===== src/rtl/im_loader_if.sv =====
// ---------------------------------------------------------------------------
// im_loader_if
// Byte-stream input, instruction-memory write port and processor control
// signals shared by the program loader and whatever drives or observes it.
// Revision: 1.0
// ---------------------------------------------------------------------------
`default_nettype none

interface im_loader_if #(
  parameter int ADDR_W = 8,
  parameter int DATA_W = 8
);
  logic              start;
  logic              byte_valid;
  logic [7:0]        byte_data;
  logic              byte_ready;
  logic              im_we;
  logic [ADDR_W-1:0] im_waddr;
  logic [DATA_W-1:0] im_wdata;
  logic              cpu_hold;
  logic              done;
  logic              err;

  // Stream source / system controller side
  modport master (
    output start, byte_valid, byte_data,
    input  byte_ready, im_we, im_waddr, im_wdata, cpu_hold, done, err
  );

  // Loader side
  modport slave (
    input  start, byte_valid, byte_data,
    output byte_ready, im_we, im_waddr, im_wdata, cpu_hold, done, err
  );
endinterface

`default_nettype wire


===== src/rtl/im_loader.sv =====
// ---------------------------------------------------------------------------
// im_loader
// Accepts a length / payload / checksum byte stream and writes the payload
// into the instruction memory at consecutive addresses starting at
// BASE_ADDR. The processor is held until a load finishes with a matching
// checksum.
// Revision: 1.0
// ---------------------------------------------------------------------------
`default_nettype none

module im_loader #(
  parameter int         IM_ADDR_W_m1 = 7,
  parameter int         IM_DATA_W_m1 = 7,
  parameter logic [7:0] BASE_ADDR    = 8'h00
) (
  input wire logic    clk,
  input wire logic    rst_n,
  im_loader_if.slave  ldr
);

  typedef enum logic [2:0] {
    S_IDLE = 3'd0,
    S_LEN  = 3'd1,
    S_DATA = 3'd2,
    S_CSUM = 3'd3,
    S_DONE = 3'd4,
    S_ERR  = 3'd5
  } state_t;

  state_t                r_state;
  logic [8:0]            r_remaining;
  logic [7:0]            r_index;
  logic [7:0]            r_sum;
  logic                  r_byte_ready;
  logic                  r_im_we;
  logic [IM_ADDR_W_m1:0] r_im_waddr;
  logic [IM_DATA_W_m1:0] r_im_wdata;
  logic                  r_cpu_hold;
  logic                  r_done;
  logic                  r_err;

  logic                  w_accept;
  logic [7:0]            w_addr8;

  // byte_ready is registered and high only in LEN/DATA/CSUM, so it doubles
  // as the "state accepts bytes" qualifier.
  assign w_accept = ldr.byte_valid & r_byte_ready;
  // 8-bit add gives the modulo-256 address wrap for free.
  assign w_addr8  = BASE_ADDR + r_index;

  // Loader FSM with all outputs registered; start overrides everything,
  // including a byte presented on the same edge.
  always_ff @(posedge clk or negedge rst_n) begin
    if (!rst_n) begin
      r_state      <= S_IDLE;
      r_remaining  <= 9'd0;
      r_index      <= 8'd0;
      r_sum        <= 8'd0;
      r_byte_ready <= 1'b0;
      r_im_we      <= 1'b0;
      r_im_waddr   <= '0;
      r_im_wdata   <= '0;
      r_cpu_hold   <= 1'b1;
      r_done       <= 1'b0;
      r_err        <= 1'b0;
    end else begin
      r_im_we <= 1'b0;
      if (ldr.start) begin
        r_state      <= S_LEN;
        r_remaining  <= 9'd0;
        r_index      <= 8'd0;
        r_sum        <= 8'd0;
        r_byte_ready <= 1'b1;
        r_cpu_hold   <= 1'b1;
        r_done       <= 1'b0;
        r_err        <= 1'b0;
      end else begin
        case (r_state)
          S_LEN: begin
            if (w_accept) begin
              // A zero length byte encodes a full 256-byte image
              r_remaining <= (ldr.byte_data == 8'd0) ? 9'd256 : {1'b0, ldr.byte_data};
              r_state     <= S_DATA;
            end
          end
          S_DATA: begin
            if (w_accept) begin
              r_im_we     <= 1'b1;
              r_im_waddr  <= (IM_ADDR_W_m1 + 1)'(w_addr8);
              r_im_wdata  <= (IM_DATA_W_m1 + 1)'(ldr.byte_data);
              r_index     <= r_index + 8'd1;
              r_sum       <= r_sum + ldr.byte_data;
              r_remaining <= r_remaining - 9'd1;
              if (r_remaining == 9'd1) begin
                r_state <= S_CSUM;
              end
            end
          end
          S_CSUM: begin
            if (w_accept) begin
              r_byte_ready <= 1'b0;
              if (ldr.byte_data == r_sum) begin
                r_state    <= S_DONE;
                r_done     <= 1'b1;
                r_cpu_hold <= 1'b0;
              end else begin
                r_state    <= S_ERR;
                r_err      <= 1'b1;
                r_cpu_hold <= 1'b1;
              end
            end
          end
          S_IDLE, S_DONE, S_ERR: begin
            // Terminal/idle states wait for start; stream bytes are ignored
            r_byte_ready <= 1'b0;
          end
          default: begin
            r_state      <= S_IDLE;
            r_byte_ready <= 1'b0;
            r_cpu_hold   <= 1'b1;
            r_done       <= 1'b0;
            r_err        <= 1'b0;
          end
        endcase
      end
    end
  end

  assign ldr.byte_ready = r_byte_ready;
  assign ldr.im_we      = r_im_we;
  assign ldr.im_waddr   = r_im_waddr;
  assign ldr.im_wdata   = r_im_wdata;
  assign ldr.cpu_hold   = r_cpu_hold;
  assign ldr.done       = r_done;
  assign ldr.err        = r_err;

endmodule

`default_nettype wire


===== src/flat_wrapper.sv =====
// flat-port wrapper written by rule: the top's interface ports become plain ports
module im_loader_flat 
#(
  parameter int         IM_ADDR_W_m1 = 7,
  parameter int         IM_DATA_W_m1 = 7,
  parameter logic [7:0] BASE_ADDR    = 8'h00
)
  (clk, rst_n, ldr_start, ldr_byte_valid, ldr_byte_data, ldr_byte_ready, ldr_im_we, ldr_im_waddr, ldr_im_wdata, ldr_cpu_hold, ldr_done, ldr_err);
  im_loader_if #(.ADDR_W(8), .DATA_W(8)) ldr_i ();
  input wire logic clk;
  input wire logic rst_n;
  input wire logic [$bits(ldr_i.start)-1:0] ldr_start;
  input wire logic [$bits(ldr_i.byte_valid)-1:0] ldr_byte_valid;
  input wire logic [$bits(ldr_i.byte_data)-1:0] ldr_byte_data;
  output wire logic [$bits(ldr_i.byte_ready)-1:0] ldr_byte_ready;
  output wire logic [$bits(ldr_i.im_we)-1:0] ldr_im_we;
  output wire logic [$bits(ldr_i.im_waddr)-1:0] ldr_im_waddr;
  output wire logic [$bits(ldr_i.im_wdata)-1:0] ldr_im_wdata;
  output wire logic [$bits(ldr_i.cpu_hold)-1:0] ldr_cpu_hold;
  output wire logic [$bits(ldr_i.done)-1:0] ldr_done;
  output wire logic [$bits(ldr_i.err)-1:0] ldr_err;
  assign ldr_i.start = ldr_start;
  assign ldr_i.byte_valid = ldr_byte_valid;
  assign ldr_i.byte_data = ldr_byte_data;
  assign ldr_byte_ready = ldr_i.byte_ready;
  assign ldr_im_we = ldr_i.im_we;
  assign ldr_im_waddr = ldr_i.im_waddr;
  assign ldr_im_wdata = ldr_i.im_wdata;
  assign ldr_cpu_hold = ldr_i.cpu_hold;
  assign ldr_done = ldr_i.done;
  assign ldr_err = ldr_i.err;
  im_loader #(.IM_ADDR_W_m1(IM_ADDR_W_m1), .IM_DATA_W_m1(IM_DATA_W_m1), .BASE_ADDR(BASE_ADDR)) u_core (.clk(clk), .rst_n(rst_n), .ldr(ldr_i));
endmodule

===== config.mk =====
export PLATFORM = ihp-sg13g2
export DESIGN_NAME = im_loader_flat
export DESIGN_NICKNAME = d
export VERILOG_FILES = /design/src/rtl/im_loader_if.sv /design/src/rtl/im_loader.sv /design/src/flat_wrapper.sv
export SDC_FILE = /design/constraint.sdc
export NUM_CORES = 1
export LEC_CHECK = 0
export ABC_AREA = 1
export BUFFER_PORTS_ARGS = -buffer_cell sg13g2_buf_2
export CAP_MARGIN = 20
export CELL_PAD_IN_SITES_DETAIL_PLACEMENT = 0
export CELL_PAD_IN_SITES_GLOBAL_PLACEMENT = 2
export CORE_UTILIZATION = 41
export CTS_CLUSTER_DIAMETER = 120
export CTS_CLUSTER_SIZE = 7
export DETAILED_ROUTE_END_ITERATION = 16
export PLACE_DENSITY_LB_ADDON = 0.1
export SYNTH_ARGS = -nofsm -noshare
export SYNTH_HDL_FRONTEND = slang
export SYNTH_SLANG_ARGS = --single-unit

===== constraint.sdc =====
create_clock -name clk -period 1.9 [get_ports clk]
set_input_delay 0.095 -clock clk [delete_from_list [all_inputs] [get_ports clk]]
set_output_delay 0.095 -clock clk [all_outputs]
set_load 0.01 [all_outputs]

==> results.toml, run 1 <==
[floorplan]
initial_core_util_pct = 42.47
die_h_um = 140.2
core_sq_um = 10680
placementRows = 27
die_width_um = 140.2
dieArea_sq_um = 19650
io_pins = 33
nWellTaps = 0

[finish]
drive_gt1_share_pct = 18.13
layoutNonFillerInstCount = 353
area_growth_pct = 11.28
final_cell_area_sq_um = 5048
antennaDiodeCount = 0
final_nets = 360

[timing]
relSlewSlack_pct = 90.47
setup_ws_ps = 478.3
skew_ps = 7.557
fanout_violations = 0
period_minus_slack_ps = 1422
period_share_pct = 74.83
tightest_slew_ps = 239.0
hold_violations = 0
maxSlewViolCount = 0
finalSetupTns_ps = 0
setup_viol = 0
rsz0062_at_grt = "false"
fmaxAchievable_mhz = 703.4

[clocking]
clockRootBuffer = "buf_4"
cts_setup_buffers = 0
path_clk_slew_ps = 50
clock_path_buffers = 2
cts_hold_buf = 0
cts_resized = 0
cts_tree = "done"
clk_latency_ps = 240
cts_buffers = 9
cts-htree-levels = 3
clock-sinks = 49

[synth]
yosys-top-cells-area = "dfrbpq_1, nand2_1, o21ai_1"
ys_types = 27
synth_top_area_cell = "dfrbpq_1"
seq_area_frac_synth_pct = 52.92
ys.flop_type = "dfrbpq_1"
synth_common_cells = "dfrbpq_1, nand2_1, inv_1"
yosys_register_bits = 49
syn_nets = 306
synth_cells = 294
yosys.cell_count.top_type = "dfrbpq_1"
yosysWarnings = 1
syn_area_sq_um = 4536
avgSynthCellArea_sq_um = 15.43
netlist.area_leader.share_pct = 52.92

[place]
dp_hpwl_um = 6270
io_buffers = 32
routabilityCongestion = 0.4623
postPlaceCellArea_sq_um = 4879
place_inst = 337
dp_slack_ps = 494.1

[critical_path]
endpoint_kind = "flop"
path_class = "flop to flop"
cp-start-kind = "flop"
ff2ff_setup_slack_ps = 480
worstPathArrival_ps = 1540
cp.required_ps = 2020
crit_fanout = 8

[status]
status = "complete, no violations"

[detailed_routing]
via_per_inst = 5.768
wl_um = 8133
vias = 2036
drtAntennaViolNets = 0
drtIter0Drc = 125
route.detailed.drc = 0
drt-pass1-iter-count = 4
wl_per_cell_um = 23.04

[grt]
grt_pass1_wl_um = 13430
grt_overflow = 0
grt_max_degree = 9
track_usage_pct = 6.100
grt_pass1_vias = 2166
antenna_found_initial = 0

[power_and_ir_drop]
ir_drop_mv = 3.081
power.density_nw_per_um2 = 611.7
power_leakage_nw = 369.4

[min_path]
hold_path.class = "input port to flop"

[run]
maxCapViolCount = 0
-- cell usage in the layout (no fill, tap or decap), types with 5 or more instances in the layout --
master | netlist | routed
a21oi_1 | 20 | 20
a22oi_1 | 9 | 9
buf_1 | 1 | 18
buf_2 | 3 | 32
buf_4 | 3 | 9
dfrbpq_1 | 49 | 49
inv_1 | 39 | 46
mux2_1 | 5 | 5
nand2_1 | 48 | 48
nand2_2 | 12 | 12
nand3_1 | 6 | 6
nor2_1 | 30 | 30
nor2_2 | 7 | 7
nor3_1 | 6 | 6
nor4_1 | 5 | 5
o21ai_1 | 31 | 31
xor2_1 | 6 | 6
-- worst paths after layout --
kind	startpoint	endpoint	cells after the start
setup reg to reg	u_core.r_state[1]$_DFFE_PN0P_	u_core.ldr.im_waddr[6]$_DFFE_PN0P_	10
hold reg to reg	u_core.ldr.err$_DFFE_PN0P_	u_core.ldr.err$_DFFE_PN0P_	2
setup / recovery	u_core.r_state[1]$_DFFE_PN0P_	u_core.ldr.im_waddr[6]$_DFFE_PN0P_	10
hold / removal	ldr_start	u_core.ldr.byte_ready$_DFFE_PN0P_	2
min in group asynchronous	rst_n	u_core.ldr.im_waddr[7]$_DFFE_PN0P_	1
max in group asynchronous	rst_n	u_core.r_sum[7]$_DFFE_PN0P_	3
-- power breakdown --
part	total, mW	switching (mW)	internal [mW]
combinational	0.738	0.441	0.297
clock	0.437	0.251	0.186
sequential	1.91	0.108	1.80
-- area by class of cell --
type | instances | area [sq um]
multi-input cells | 198 | 1838
clock inverters | 7 | 38.10
fillers | 662 | 5632
clock buffers | 9 | 130.6
repair buffers | 50 | 420.9
inverters | 40 | 219.5
flip-flops and latches | 49 | 2400
-- state kept, by name, indices dropped and copies added (netlist names) --
name	cells
u_core.ldr.byte_ready	1
u_core.ldr.cpu_hold	1
u_core.ldr.done	1
u_core.ldr.err	1
u_core.ldr.im_waddr	8
u_core.ldr.im_wdata	8
u_core.ldr.im_we	1
u_core.r_index	8
u_core.r_remaining	9
u_core.r_state	3
u_core.r_sum	8
-- cell families (layout without fill, tap and decap cells) --
family / Yosys count / after routing / synth area share [%]
mux: 6 / 6 / 2.440
simple gates: 122 / 122 / 22.60
compound gates: 63 / 63 / 13.23
xor+xnor: 7 / 7 / 2.240
buf+inv: 47 / 106 / 6.560
flops: 49 / 49 / 52.92
-- stage by stage --
stage	hold WS [ps]	total power [mW]	utilization, %
CTS	26.69	3.118	47.26
global route	10.61	3.277	47.26
global placement	270.3	2.689	45.68
finish	34.25	3.088	47.26
floorplan	192.0	2.404	-
detailed placement	275.2	2.681	45.68
-- critical path, stage by stage (launching register included) --
cell      delay [ps]
dfrbpq_1         220
inv_2             50
nor3_2           100
inv_1             60
nor2_2           120
inv_1            140
nor2_2           130
buf_1            200
buf_1            180
nor2_1            50
a21oi_1           60
-- metal layers --
metal	vias to the layer above	GRT usage, %	routed length, um
Metal3	24	10.11	3848
Metal5	-	0	0
Metal1	1113	-	-
Metal4	0	0	78
Metal2	899	14.83	4206
No activity file was read; power rests on OpenSTA's default activity.
==> run 2, diff against run 1 <==
Settings changed: CORE_UTILIZATION 41 to 34.
Clock period 1.9 ns to 1.2 ns, I/O delays scaled along.
==> results.toml, run 2 (synthesized netlist as in run 1, its figures left out) <==
[floorplan]
dieArea_sq_um = 22650
die_h_um = 150.5
nWellTaps = 0
placementRows = 30
die_width_um = 150.5
initial_core_util_pct = 34.72
core_sq_um = 13060
io_pins = 33

[detailed_routing]
wl_metal3_um = 4411
drtIter0Drc = 99
via_per_inst = 5.555
drt-pass1-iter-count = 4
drtAntennaViolNets = 0
route.detailed.drc = 0
wl_um = 8851
dr.max_layer_used = "Metal5"
metal2Wirelength_um = 4416
vias = 2122
wl_per_cell_um = 23.17
wl_metal4_um = 15

[clocking]
clk_latency_ps = 240
cts_tree = "done"
path_clk_slew_ps = 50
clockRootBuffer = "buf_4"
clock-sinks = 49
cts_buffers = 9
cts-htree-levels = 3
clock_path_buffers = 2

[finish]
largest_reg_flops = 9
antennaDiodeCount = 0
final_cell_mix = "dfrbpq_1, inv_1, nand2_1"
area_growth_pct = 18.56
final_common_cell = "dfrbpq_1"
drive_gt1_share_pct = 21.20
final_nets = 389
final_cell_area_sq_um = 5378
largest-register = "u_core.r_remaining"

[power_and_ir_drop]
power.density_nw_per_um2 = 935.2
ir_drop_mv = 8.229
power_leakage_nw = 496.2

[timing]
setup_viol = 0
hold_violations = 0
tightest_slew_ps = 257.6
maxSlewViolCount = 0
rsz0062_at_grt = "true"
relSlewSlack_pct = 89.73
fanout_violations = 0
whs_ps = 35.99
period_share_pct = 95.28
period_minus_slack_ps = 1143
fmaxAchievable_mhz = 874.6
skew_ps = 5.428

[status]
status = "complete, no violations"

[grt]
antenna_found_initial = 0
grt_pass1_wl_um = 14170
grt_pass1_vias = 2305
grt_max_degree = 9
track_usage_pct = 5.643
grt_overflow = 0

[min_path]
hold_path.class = "input port to flop"

[critical_path]
crit_fanout = 3
endpoint_kind = "flop"
cp.required_ps = 1330
path_class = "flop to flop"
worstPathArrival_ps = 1270
cp-start-kind = "flop"

[place]
io_buffers = 32
routabilityCongestion = 0.4631
postPlaceCellArea_sq_um = 5144
dp_hpwl_um = 6775

[run]
maxCapViolCount = 0
==> run 2: cell count changes in the layout (fill, tap and decap cells not counted), sizes merged <==
cell,change
buf,+29
==> run 2: report_power, final <==
group,internal [mW],switching [mW]
clock network,0.294,0.384
logic,0.576,0.744
registers,2.86,0.170
==> run 2: what timing repair did <==
item | CTS | global route
pin swaps | 1 | 5
resized for setup | 0 | 5
endpoints found under the setup margin | 1 | 7
setup buffers | 0 | 7
endpoints found under the hold margin | 0 | 0
hold buffers | 0 | 0
==> run 2: critical path, cell delays in order (launching register included) <==
cell and delay, ps:
dfrbpq_2 200, nand2_2 60, o21ai_1 140, nand2_2 80, nand2_2 50, nand2_2 50, nand2_2 50, nand2_2 50
nand2_2 40, nand2_2 50, nand2_2 40, nand2_2 60, nand2_2 40, nand2_2 40, nand3_1 40, nand2_1 40
==> run 2: metrics by stage <==
step,worst slack [ps],std cells,total power [mW],TNS (ps),utilization [%]
2_1_floorplan,111.8,294,3.806,0,-
3_3_place_gp,34.40,359,4.377,0,39.38
3_5_place_dp,14.88,359,4.366,0,39.38
4_1_cts,4.913,375,5.061,0,40.67
5_1_grt,-60.81,382,5.343,-127.6,41.17
6_report,56.66,382,5.030,0,41.17
==> run 2: layout make-up <==
cell class / count / area [sq um]
clock inverters: 7 / 38.10
repair buffers: 79 / 736.6
clock buffers: 9 / 130.6
multi-input cells: 198 / 1849
fillers: 869 / 7686
inverters: 40 / 219.5
flip-flops and latches: 49 / 2404
==> run 2: final timing paths <==
check	from	to	slack, ps	depth (start not counted)
worst max-delay path	u_core.r_sum[0]$_DFFE_PN0P_	u_core.r_sum[7]$_DFFE_PN0P_	60	15
worst min-delay path	ldr_start	u_core.r_index[2]$_DFFE_PN0P_	40	2
worst max register to register	u_core.r_sum[0]$_DFFE_PN0P_	u_core.r_sum[7]$_DFFE_PN0P_	60	15
worst min register to register	u_core.ldr.err$_DFFE_PN0P_	u_core.ldr.err$_DFFE_PN0P_	290	2
max in group asynchronous	rst_n	u_core.ldr.cpu_hold$_DFFE_PN1P_	770	3
min in group asynchronous	rst_n	u_core.ldr.im_waddr[0]$_DFFE_PN0P_	80	1
==> run 2: metal layers <==
layer,vias up,GRT usage (%)
Metal1,1170,-
Metal2,940,12.80
Metal3,10,10.04
Metal4,2,0
Metal5,-,0
